===== config.mk =====
export PLATFORM = ihp-sg13g2
export DESIGN_NAME = alu_issue_queue_flat
export DESIGN_NICKNAME = d
export VERILOG_FILES = /design/src/rtl/alu_issue_queue_pkg.sv /design/src/rtl/alu_issue_queue_if.sv /design/src/rtl/alu_isq_select.sv /design/src/rtl/alu_issue_queue.sv /design/src/flat_wrapper.sv
export SDC_FILE = /design/constraint.sdc
export NUM_CORES = 2
export LEC_CHECK = 0
export BUFFER_PORTS_ARGS = -buffer_cell sg13g2_buf_2
export CAP_MARGIN = 20
export CORE_UTILIZATION = 34
export DETAILED_ROUTE_END_ITERATION = 16
export HOLD_SLACK_MARGIN = 0.05
export PLACE_DENSITY_LB_ADDON = 0.15
export SLEW_MARGIN = 20
export SYNTH_ARGS = -nofsm -noshare
export SYNTH_HDL_FRONTEND = slang
export SYNTH_SLANG_ARGS = --single-unit

===== constraint.sdc =====
create_clock -name clk -period 2.7 [get_ports clk]
set_clock_uncertainty 0.15 [all_clocks]
set_input_delay 0.54 -clock clk [delete_from_list [all_inputs] [get_ports clk]]
set_output_delay 0.54 -clock clk [all_outputs]
set_load 0.01 [all_outputs]

===== src/rtl/alu_issue_queue_pkg.sv =====
// Shared types and constants for the ALU issue queue slice.
// Feature macro: ALU_ISQ_BYPASS_EN (same-cycle wakeup bypass into select/issue).
package alu_issue_queue_pkg;

    localparam int unsigned ALU_ISQ_DEPTH = 4;

    typedef logic [31:0] word_t;
    typedef logic [31:0] addr_t;
    typedef logic [3:0]  regtag_t;
    typedef logic [4:0]  regaddr_t;
    typedef logic [5:0]  sinst_t;

    localparam regtag_t UNLOCKED = '0;

    typedef struct packed {
        sinst_t   op;
        addr_t    pc;
        regtag_t  tagx;
        regtag_t  tagy;
        regtag_t  tagw;
        word_t    datax;
        word_t    datay;
        regaddr_t target;
    } isq_entry_t;

    // A broadcast only matches real tags; UNLOCKED never wakes anything.
    function automatic logic tag_hit(regtag_t tag, logic wb_en, regtag_t wb_tag);
        return wb_en && (wb_tag != UNLOCKED) && (tag == wb_tag);
    endfunction

endpackage


===== src/rtl/alu_issue_queue_if.sv =====
// Dispatch, writeback-broadcast and issue bundle of the ALU issue queue.
// Feature macro: none (ALU_ISQ_BYPASS_EN only affects the queue internals).
interface alu_issue_queue_if #(parameter int unsigned IDX_W = 2);
    import alu_issue_queue_pkg::*;

    logic     disp_valid;
    logic     disp_ready;
    sinst_t   disp_op;
    addr_t    disp_pc;
    regtag_t  disp_tagx;
    regtag_t  disp_tagy;
    regtag_t  disp_tagw;
    word_t    disp_datax;
    word_t    disp_datay;
    regaddr_t disp_target;

    logic     wb_en;
    regtag_t  wb_tag;
    word_t    wb_data;

    logic     alu_busy_out;
    sinst_t   alu_op;
    addr_t    alu_pc;
    regtag_t  alu_tagx;
    regtag_t  alu_tagy;
    regtag_t  alu_tagw;
    word_t    alu_datax;
    word_t    alu_datay;
    regaddr_t alu_target;

    logic [IDX_W:0] count;

    modport slave (
        input  disp_valid, disp_op, disp_pc, disp_tagx, disp_tagy, disp_tagw,
               disp_datax, disp_datay, disp_target, wb_en, wb_tag, wb_data,
        output disp_ready, alu_busy_out, alu_op, alu_pc, alu_tagx, alu_tagy,
               alu_tagw, alu_datax, alu_datay, alu_target, count
    );

    modport master (
        output disp_valid, disp_op, disp_pc, disp_tagx, disp_tagy, disp_tagw,
               disp_datax, disp_datay, disp_target, wb_en, wb_tag, wb_data,
        input  disp_ready, alu_busy_out, alu_op, alu_pc, alu_tagx, alu_tagy,
               alu_tagw, alu_datax, alu_datay, alu_target, count
    );

endinterface


===== src/rtl/alu_isq_select.sv =====
// Combinational oldest-ready picker: lowest rank among valid & ready entries.
// Feature macro: none.
module alu_isq_select #(
    parameter int unsigned DEPTH = 4,
    parameter int unsigned IDX_W = 2
) (
    input  logic [DEPTH-1:0]       valid,
    input  logic [DEPTH-1:0]       ready,
    input  logic [DEPTH*IDX_W-1:0] rank,
    output logic                   hit,
    output logic [IDX_W-1:0]       idx
);

    logic [IDX_W-1:0] best;

    always_comb begin
        hit  = 1'b0;
        idx  = '0;
        best = '0;
        for (int unsigned i = 0; i < DEPTH; i++) begin
            if (valid[i] && ready[i] && (!hit || (rank[i*IDX_W +: IDX_W] < best))) begin
                hit  = 1'b1;
                idx  = IDX_W'(i);
                best = rank[i*IDX_W +: IDX_W];
            end
        end
    end

endmodule


===== src/rtl/alu_issue_queue.sv =====
// Reservation station for the integer ALU: wakeup, oldest-ready issue, flush.
// Feature macro: ALU_ISQ_BYPASS_EN lets a same-cycle broadcast make an entry issuable.
module alu_issue_queue
    import alu_issue_queue_pkg::*;
#(
    parameter int unsigned DEPTH = ALU_ISQ_DEPTH,
    parameter int unsigned IDX_W = 2
) (
    input  logic             clk,
    input  logic             rst_n,
    input  logic             rdy,
    input  logic             flush,
    alu_issue_queue_if.slave bus
);

    localparam logic [IDX_W:0] FULL_CNT = (IDX_W+1)'(DEPTH);

    isq_entry_t             ent   [DEPTH];
    logic [IDX_W-1:0]       rank  [DEPTH];
    logic [DEPTH-1:0]       valid;
    logic [IDX_W:0]         cnt;

    logic [DEPTH-1:0]       wx, wy, ww, ready;
    logic [DEPTH*IDX_W-1:0] rank_flat;
    logic                   sel_hit;
    logic [IDX_W-1:0]       sel_idx;
    logic [IDX_W-1:0]       sel_rank;
    logic                   free_found;
    logic [IDX_W-1:0]       free_idx;
    logic                   accept;
    logic                   issue;
    isq_entry_t             disp_entry;
    isq_entry_t             sel_entry;

    assign bus.disp_ready = (cnt < FULL_CNT);
    assign bus.count      = cnt;
    assign accept         = bus.disp_valid && bus.disp_ready;
    assign issue          = sel_hit;
    assign sel_rank       = rank[sel_idx];

    always_comb begin
        wx        = '0;
        wy        = '0;
        ww        = '0;
        ready     = '0;
        rank_flat = '0;
        for (int unsigned i = 0; i < DEPTH; i++) begin
            wx[i] = valid[i] && tag_hit(ent[i].tagx, bus.wb_en, bus.wb_tag);
            wy[i] = valid[i] && tag_hit(ent[i].tagy, bus.wb_en, bus.wb_tag);
            ww[i] = valid[i] && tag_hit(ent[i].tagw, bus.wb_en, bus.wb_tag);
`ifdef ALU_ISQ_BYPASS_EN
            ready[i] = (ent[i].tagx == UNLOCKED || wx[i]) &&
                       (ent[i].tagy == UNLOCKED || wy[i]) &&
                       (ent[i].tagw == UNLOCKED || ww[i]);
`else
            ready[i] = (ent[i].tagx == UNLOCKED) &&
                       (ent[i].tagy == UNLOCKED) &&
                       (ent[i].tagw == UNLOCKED);
`endif
            rank_flat[i*IDX_W +: IDX_W] = rank[i];
        end
    end

    alu_isq_select #(
        .DEPTH(DEPTH),
        .IDX_W(IDX_W)
    ) u_select (
        .valid(valid),
        .ready(ready),
        .rank (rank_flat),
        .hit  (sel_hit),
        .idx  (sel_idx)
    );

    always_comb begin
        free_found = 1'b0;
        free_idx   = '0;
        for (int unsigned i = 0; i < DEPTH; i++) begin
            if (!valid[i] && !free_found) begin
                free_found = 1'b1;
                free_idx   = IDX_W'(i);
            end
        end
    end

    // Incoming operands see the same-cycle broadcast so a wakeup is never missed.
    always_comb begin
        disp_entry = '{op: bus.disp_op, pc: bus.disp_pc,
                       tagx: bus.disp_tagx, tagy: bus.disp_tagy, tagw: bus.disp_tagw,
                       datax: bus.disp_datax, datay: bus.disp_datay,
                       target: bus.disp_target};
        if (tag_hit(bus.disp_tagx, bus.wb_en, bus.wb_tag)) begin
            disp_entry.tagx  = UNLOCKED;
            disp_entry.datax = bus.wb_data;
        end
        if (tag_hit(bus.disp_tagy, bus.wb_en, bus.wb_tag)) begin
            disp_entry.tagy  = UNLOCKED;
            disp_entry.datay = bus.wb_data;
        end
        if (tag_hit(bus.disp_tagw, bus.wb_en, bus.wb_tag)) begin
            disp_entry.tagw = UNLOCKED;
        end
    end

    always_comb begin
        sel_entry = ent[sel_idx];
`ifdef ALU_ISQ_BYPASS_EN
        if (wx[sel_idx]) sel_entry.datax = bus.wb_data;
        if (wy[sel_idx]) sel_entry.datay = bus.wb_data;
`endif
    end

    always_ff @(posedge clk or negedge rst_n) begin
        if (!rst_n) begin
            valid            <= '0;
            cnt              <= '0;
            bus.alu_busy_out <= 1'b0;
            bus.alu_op       <= '0;
            bus.alu_pc       <= '0;
            bus.alu_tagx     <= UNLOCKED;
            bus.alu_tagy     <= UNLOCKED;
            bus.alu_tagw     <= UNLOCKED;
            bus.alu_datax    <= '0;
            bus.alu_datay    <= '0;
            bus.alu_target   <= '0;
            for (int unsigned i = 0; i < DEPTH; i++) begin
                ent[i]  <= '0;
                rank[i] <= '0;
            end
        end else if (rdy) begin
            if (flush) begin
                valid            <= '0;
                cnt              <= '0;
                bus.alu_busy_out <= 1'b0;
            end else begin
                for (int unsigned i = 0; i < DEPTH; i++) begin
                    if (wx[i]) begin
                        ent[i].tagx  <= UNLOCKED;
                        ent[i].datax <= bus.wb_data;
                    end
                    if (wy[i]) begin
                        ent[i].tagy  <= UNLOCKED;
                        ent[i].datay <= bus.wb_data;
                    end
                    if (ww[i]) ent[i].tagw <= UNLOCKED;
                    // Younger entries close the gap left by the issued one.
                    if (issue && (IDX_W'(i) == sel_idx)) begin
                        valid[i] <= 1'b0;
                    end else if (issue && valid[i] && (rank[i] > sel_rank)) begin
                        rank[i] <= rank[i] - IDX_W'(1);
                    end
                end
                if (accept) begin
                    valid[free_idx] <= 1'b1;
                    ent[free_idx]   <= disp_entry;
                    rank[free_idx]  <= cnt[IDX_W-1:0] - IDX_W'(issue);
                end
                cnt <= cnt + (IDX_W+1)'(accept) - (IDX_W+1)'(issue);
                if (issue) begin
                    bus.alu_busy_out <= 1'b1;
                    bus.alu_op       <= sel_entry.op;
                    bus.alu_pc       <= sel_entry.pc;
                    bus.alu_tagx     <= UNLOCKED;
                    bus.alu_tagy     <= UNLOCKED;
                    bus.alu_tagw     <= UNLOCKED;
                    bus.alu_datax    <= sel_entry.datax;
                    bus.alu_datay    <= sel_entry.datay;
                    bus.alu_target   <= sel_entry.target;
                end else begin
                    bus.alu_busy_out <= 1'b0;
                end
            end
        end
    end

endmodule


===== src/flat_wrapper.sv =====
// flat-port wrapper written by rule: the top's interface ports become plain ports
module alu_issue_queue_flat import alu_issue_queue_pkg::*;
#(
    parameter int unsigned DEPTH = ALU_ISQ_DEPTH,
    parameter int unsigned IDX_W = 2
)
  (clk, rst_n, rdy, flush, bus_disp_valid, bus_disp_op, bus_disp_pc, bus_disp_tagx, bus_disp_tagy, bus_disp_tagw, bus_disp_datax, bus_disp_datay, bus_disp_target, bus_wb_en, bus_wb_tag, bus_wb_data, bus_disp_ready, bus_alu_busy_out, bus_alu_op, bus_alu_pc, bus_alu_tagx, bus_alu_tagy, bus_alu_tagw, bus_alu_datax, bus_alu_datay, bus_alu_target, bus_count);
  alu_issue_queue_if #(.IDX_W(IDX_W)) bus_i ();
  input  logic clk;
  input  logic rst_n;
  input  logic rdy;
  input  logic flush;
  input wire logic [$bits(bus_i.disp_valid)-1:0] bus_disp_valid;
  input wire logic [$bits(bus_i.disp_op)-1:0] bus_disp_op;
  input wire logic [$bits(bus_i.disp_pc)-1:0] bus_disp_pc;
  input wire logic [$bits(bus_i.disp_tagx)-1:0] bus_disp_tagx;
  input wire logic [$bits(bus_i.disp_tagy)-1:0] bus_disp_tagy;
  input wire logic [$bits(bus_i.disp_tagw)-1:0] bus_disp_tagw;
  input wire logic [$bits(bus_i.disp_datax)-1:0] bus_disp_datax;
  input wire logic [$bits(bus_i.disp_datay)-1:0] bus_disp_datay;
  input wire logic [$bits(bus_i.disp_target)-1:0] bus_disp_target;
  input wire logic [$bits(bus_i.wb_en)-1:0] bus_wb_en;
  input wire logic [$bits(bus_i.wb_tag)-1:0] bus_wb_tag;
  input wire logic [$bits(bus_i.wb_data)-1:0] bus_wb_data;
  output wire logic [$bits(bus_i.disp_ready)-1:0] bus_disp_ready;
  output wire logic [$bits(bus_i.alu_busy_out)-1:0] bus_alu_busy_out;
  output wire logic [$bits(bus_i.alu_op)-1:0] bus_alu_op;
  output wire logic [$bits(bus_i.alu_pc)-1:0] bus_alu_pc;
  output wire logic [$bits(bus_i.alu_tagx)-1:0] bus_alu_tagx;
  output wire logic [$bits(bus_i.alu_tagy)-1:0] bus_alu_tagy;
  output wire logic [$bits(bus_i.alu_tagw)-1:0] bus_alu_tagw;
  output wire logic [$bits(bus_i.alu_datax)-1:0] bus_alu_datax;
  output wire logic [$bits(bus_i.alu_datay)-1:0] bus_alu_datay;
  output wire logic [$bits(bus_i.alu_target)-1:0] bus_alu_target;
  output wire logic [$bits(bus_i.count)-1:0] bus_count;
  assign bus_i.disp_valid = bus_disp_valid;
  assign bus_i.disp_op = bus_disp_op;
  assign bus_i.disp_pc = bus_disp_pc;
  assign bus_i.disp_tagx = bus_disp_tagx;
  assign bus_i.disp_tagy = bus_disp_tagy;
  assign bus_i.disp_tagw = bus_disp_tagw;
  assign bus_i.disp_datax = bus_disp_datax;
  assign bus_i.disp_datay = bus_disp_datay;
  assign bus_i.disp_target = bus_disp_target;
  assign bus_i.wb_en = bus_wb_en;
  assign bus_i.wb_tag = bus_wb_tag;
  assign bus_i.wb_data = bus_wb_data;
  assign bus_disp_ready = bus_i.disp_ready;
  assign bus_alu_busy_out = bus_i.alu_busy_out;
  assign bus_alu_op = bus_i.alu_op;
  assign bus_alu_pc = bus_i.alu_pc;
  assign bus_alu_tagx = bus_i.alu_tagx;
  assign bus_alu_tagy = bus_i.alu_tagy;
  assign bus_alu_tagw = bus_i.alu_tagw;
  assign bus_alu_datax = bus_i.alu_datax;
  assign bus_alu_datay = bus_i.alu_datay;
  assign bus_alu_target = bus_i.alu_target;
  assign bus_count = bus_i.count;
  alu_issue_queue #(.DEPTH(DEPTH), .IDX_W(IDX_W)) u_core (.clk(clk), .rst_n(rst_n), .rdy(rdy), .flush(flush), .bus(bus_i));
endmodule

==> flow_metrics.tcl <==
set metrics [dict create \
    status "complete, but fails checks" \
    violations "fanout limit" \
    cp.arrival_ns 2.59 \
    crit_fanout 8 \
    synth_area_per_cell_um2 22.8 \
    hpwl_mm 98.2 \
    period_needed_ns 2.50 \
    ios 285 \
    die_area_um2 197000 \
    clk_pin_slew_ns 0.02 \
    drtIter0Drc 1007 \
    drt-total-wl_mm 127 \
    ff_latch_area_um2 29300 \
    layout_common_cells "mux2_1, dfrbpq_1, buf_2" \
    crit_path_start "u_core.ent[435]" \
    ys.warnings.count 1 \
    gr-total-overflow 0 \
    reg2reg_slack_ns 0.20 \
    critPathMaxStageDelay_ns 0.27 \
    cp_cell_sequence "or4_1, nor4_2, a22oi_1, nand2_1, o21ai_1, o21ai_1, buf_2, buf_1, buf_1, mux2_1, mux2_1" \
    slowest_stage "buf_1" \
    metal2_length_mm 65.2 \
    p_switching_uw 6060 \
    drc 0 \
    clkPwrFrac_pct 26.1 \
    clockBufferDepth 3 \
    layout_setup_ws_ns 0.197 \
    multi_input_area_um2 24900 \
    pwr-share-comb_pct 18.2 \
    antenna_found_initial 0 \
    worst_slew_pin_slew_ns 0.405 \
    critPathTopFamily "simple AND/OR/NAND/NOR gates" \
    taps 0 \
    p_per_area_nw_per_um2 472 \
    p_sw_share_pct 19.8 \
    wl_metal3_mm 60.0 \
    seq_area_frac_synth_pct 51.6 \
    num_rows 107 \
    hold_viol_final 0 \
    grt_start_max_net_pins 17 \
    drv_cap 0 \
    p_int_uw 24600 \
    dr.pass1.iters 4 \
    track_usage_pct 8.28 \
    crit_buf_inv 3 \
    cts_tree "done" \
    grt_pass1_wl_mm 186 \
    cts_buffers 92 \
    drv_fanout 1 \
    ys.flop_type "dfrbpq_1" \
    whs_path_depth 2 \
    core_region_area_um2 165000 \
    peakVddDrop_mv 4.47 \
    wl_metal4_mm 1.97 \
    final_common_cell "mux2_1" \
    vias_per_cell 6.77 \
    min_to "u_core.ent[73]" \
    startpoint_type "register" \
    worst-setup-path-type "reg2reg" \
    max_freq_mhz 399 \
    r2r_cells 11 \
    area_delta_synth_final_pct 14.1 \
    rr_startpoint "u_core.ent[435]" \
    fillCellCount 9784 \
    cts_sinks 599 \
    insertedDiodeCount 0 \
    report.final.setup_viol 0 \
    vias 20161 \
    finalSetupTns_ns 0 \
    die_h_um 444 \
    cp.required_ns 2.79 \
    insertion_delay_ns 0.35 \
    rr_endpoint "u_core.bus.alu_pc[14]" \
    wl_per_cell_um 42.8 \
    drive_above_1_share_pct 17.2 \
    final_nets 3133 \
    crit_path_end_kind "register" \
    slew_headroom_pct 83.8 \
    hold_start "u_core.ent[73]" \
    pre_cts_slack_ns 0.0421 \
    p_leak_uw 6.76 \
    portBuffers 272 \
    die_w_um 444 \
    hold_class "reg2reg" \
    antenna_left 0 \
    ys_seq_elements 599 \
    rsz0062_at_grt "no" \
    grt_pass1_vias 22612 \
    syn-cell-area_um2 56800 \
    cts_root_buf "buf_16" \
    gp_congestion 0.506 \
    synth_cell_types 35 \
    slew_violations 0 \
    start_util_pct 34.4 \
    share_seq_of_total_power_pct 55.7 \
    period_share_pct 92.7 \
    syn_inst 2490 \
    cts.htree.levels 4 \
]
## worst max-delay path by stage
stage                          endpoint  slack [ns]  cells after the start
6_report          u_core.bus.alu_pc[14]        0.20                     11
5_1_grt           u_core.bus.alu_pc[31]        0.03                     11
4_1_cts        u_core.bus.alu_datay[30]        0.15                     12
3_5_place_dp            u_core.ent[421]        0.04                     10
3_3_place_gp            u_core.ent[421]        0.06                     10
2_1_floorplan           u_core.ent[245]        0.62                     10
## area by class of cell
cell class,count,share of cell area [%]
Clock buffer,97,6.79
Clock inverter,1,0.00840
Inverter,41,0.347
Multi-Input combinational cell,1584,38.3
Sequential cell,599,45.3
Tie cell,12,0.134
Timing Repair Buffer,642,9.14
## cells by family after synthesis
group	synth area share, %
mux	35.5
flops	51.6
compound gates	2.41
simple gates	4.16
xor+xnor	1.61
buf+inv	4.62
other cells	0.0128
## metrics by stage
step	std cells	hold WS [ns]	util [%]	instance area, µm²	total power (µW)
4_1_cts	2975	0.112	39.2	64800	30800
3_3_place_gp	2875	0.148	36.6	60400	22700
5_1_grt	2976	0.0824	39.2	64800	31800
3_5_place_dp	2877	0.153	36.6	60400	22800
6_report	2976	0.160	39.2	64800	30600
2_1_floorplan	2501	0.132	-	56900	20800
## cell usage after synthesis (all sizes together), types with 4 or more instances
cell type | count | share of area [%]
mux2 | 1113 | 36
dfrbpq | 599 | 52
buf | 265 | 4.2
nand2 | 72 | 0.93
nor2 | 71 | 0.91
o21ai | 57 | 0.91
a21oi | 51 | 0.83
xnor2 | 48 | 1.2
inv | 41 | 0.40
a22oi | 24 | 0.46
nand4 | 20 | 0.38
nor4 | 20 | 0.48
nand3 | 17 | 0.27
nor3 | 15 | 0.24
xor2 | 15 | 0.38
and2 | 12 | 0.19
nor2b | 11 | 0.18
a21o | 6 | 0.13
nand2b | 6 | 0.096
or2 | 6 | 0.096
and4 | 5 | 0.13
and3 | 4 | 0.089
or3 | 4 | 0.089
## routing by layer
layer   vias up  GRT usage (%)  part of all wire (%)
Metal3      263           14.2                    47
Metal4        2         0.0379                   1.5
Metal2     9630           19.3                    51
Metal5        -              0                 0.039
Metal1    10266              -                     -
## worst reg2reg max path, delay by kind of cell, from the launching register on
kind	cells	stage delay, ns
flip-flops	1	0.21
buffers and inverters	3	0.56
multiplexers	2	0.33
AND/OR/NAND/NOR	3	0.62
AO/OA/AOI/OAI	3	0.56
## power groups by stage
stage / clock network (µW) / registers, µW / logic (µW)
2_1_floorplan: 0 / 16800 / 3990
3_3_place_gp: 0 / 17100 / 5570
3_5_place_dp: 0 / 17200 / 5610
4_1_cts: 8070 / 17100 / 5650
5_1_grt: 8420 / 17300 / 6090
6_report: 7990 / 17100 / 5580
## flip-flops by register name (all words and copies together), names as in the netlist
register                 cells
u_core.bus.alu_datax        32
u_core.bus.alu_busy_out      1
u_core.valid                 4
u_core.rank                  8
u_core.ent                 476
u_core.bus.alu_pc           32
u_core.bus.count             3
u_core.bus.alu_datay        32
u_core.bus.alu_target        5
u_core.bus.alu_op            6
## repair_timing
action,in CTS,in global routing
hold buffers,0,0
setup buffers,0,1
gates resized for setup,0,1
endpoints found under the setup margin,0,5
endpoints found under the hold margin,0,0
Note: power is estimated with default switching activity, not from simulation.
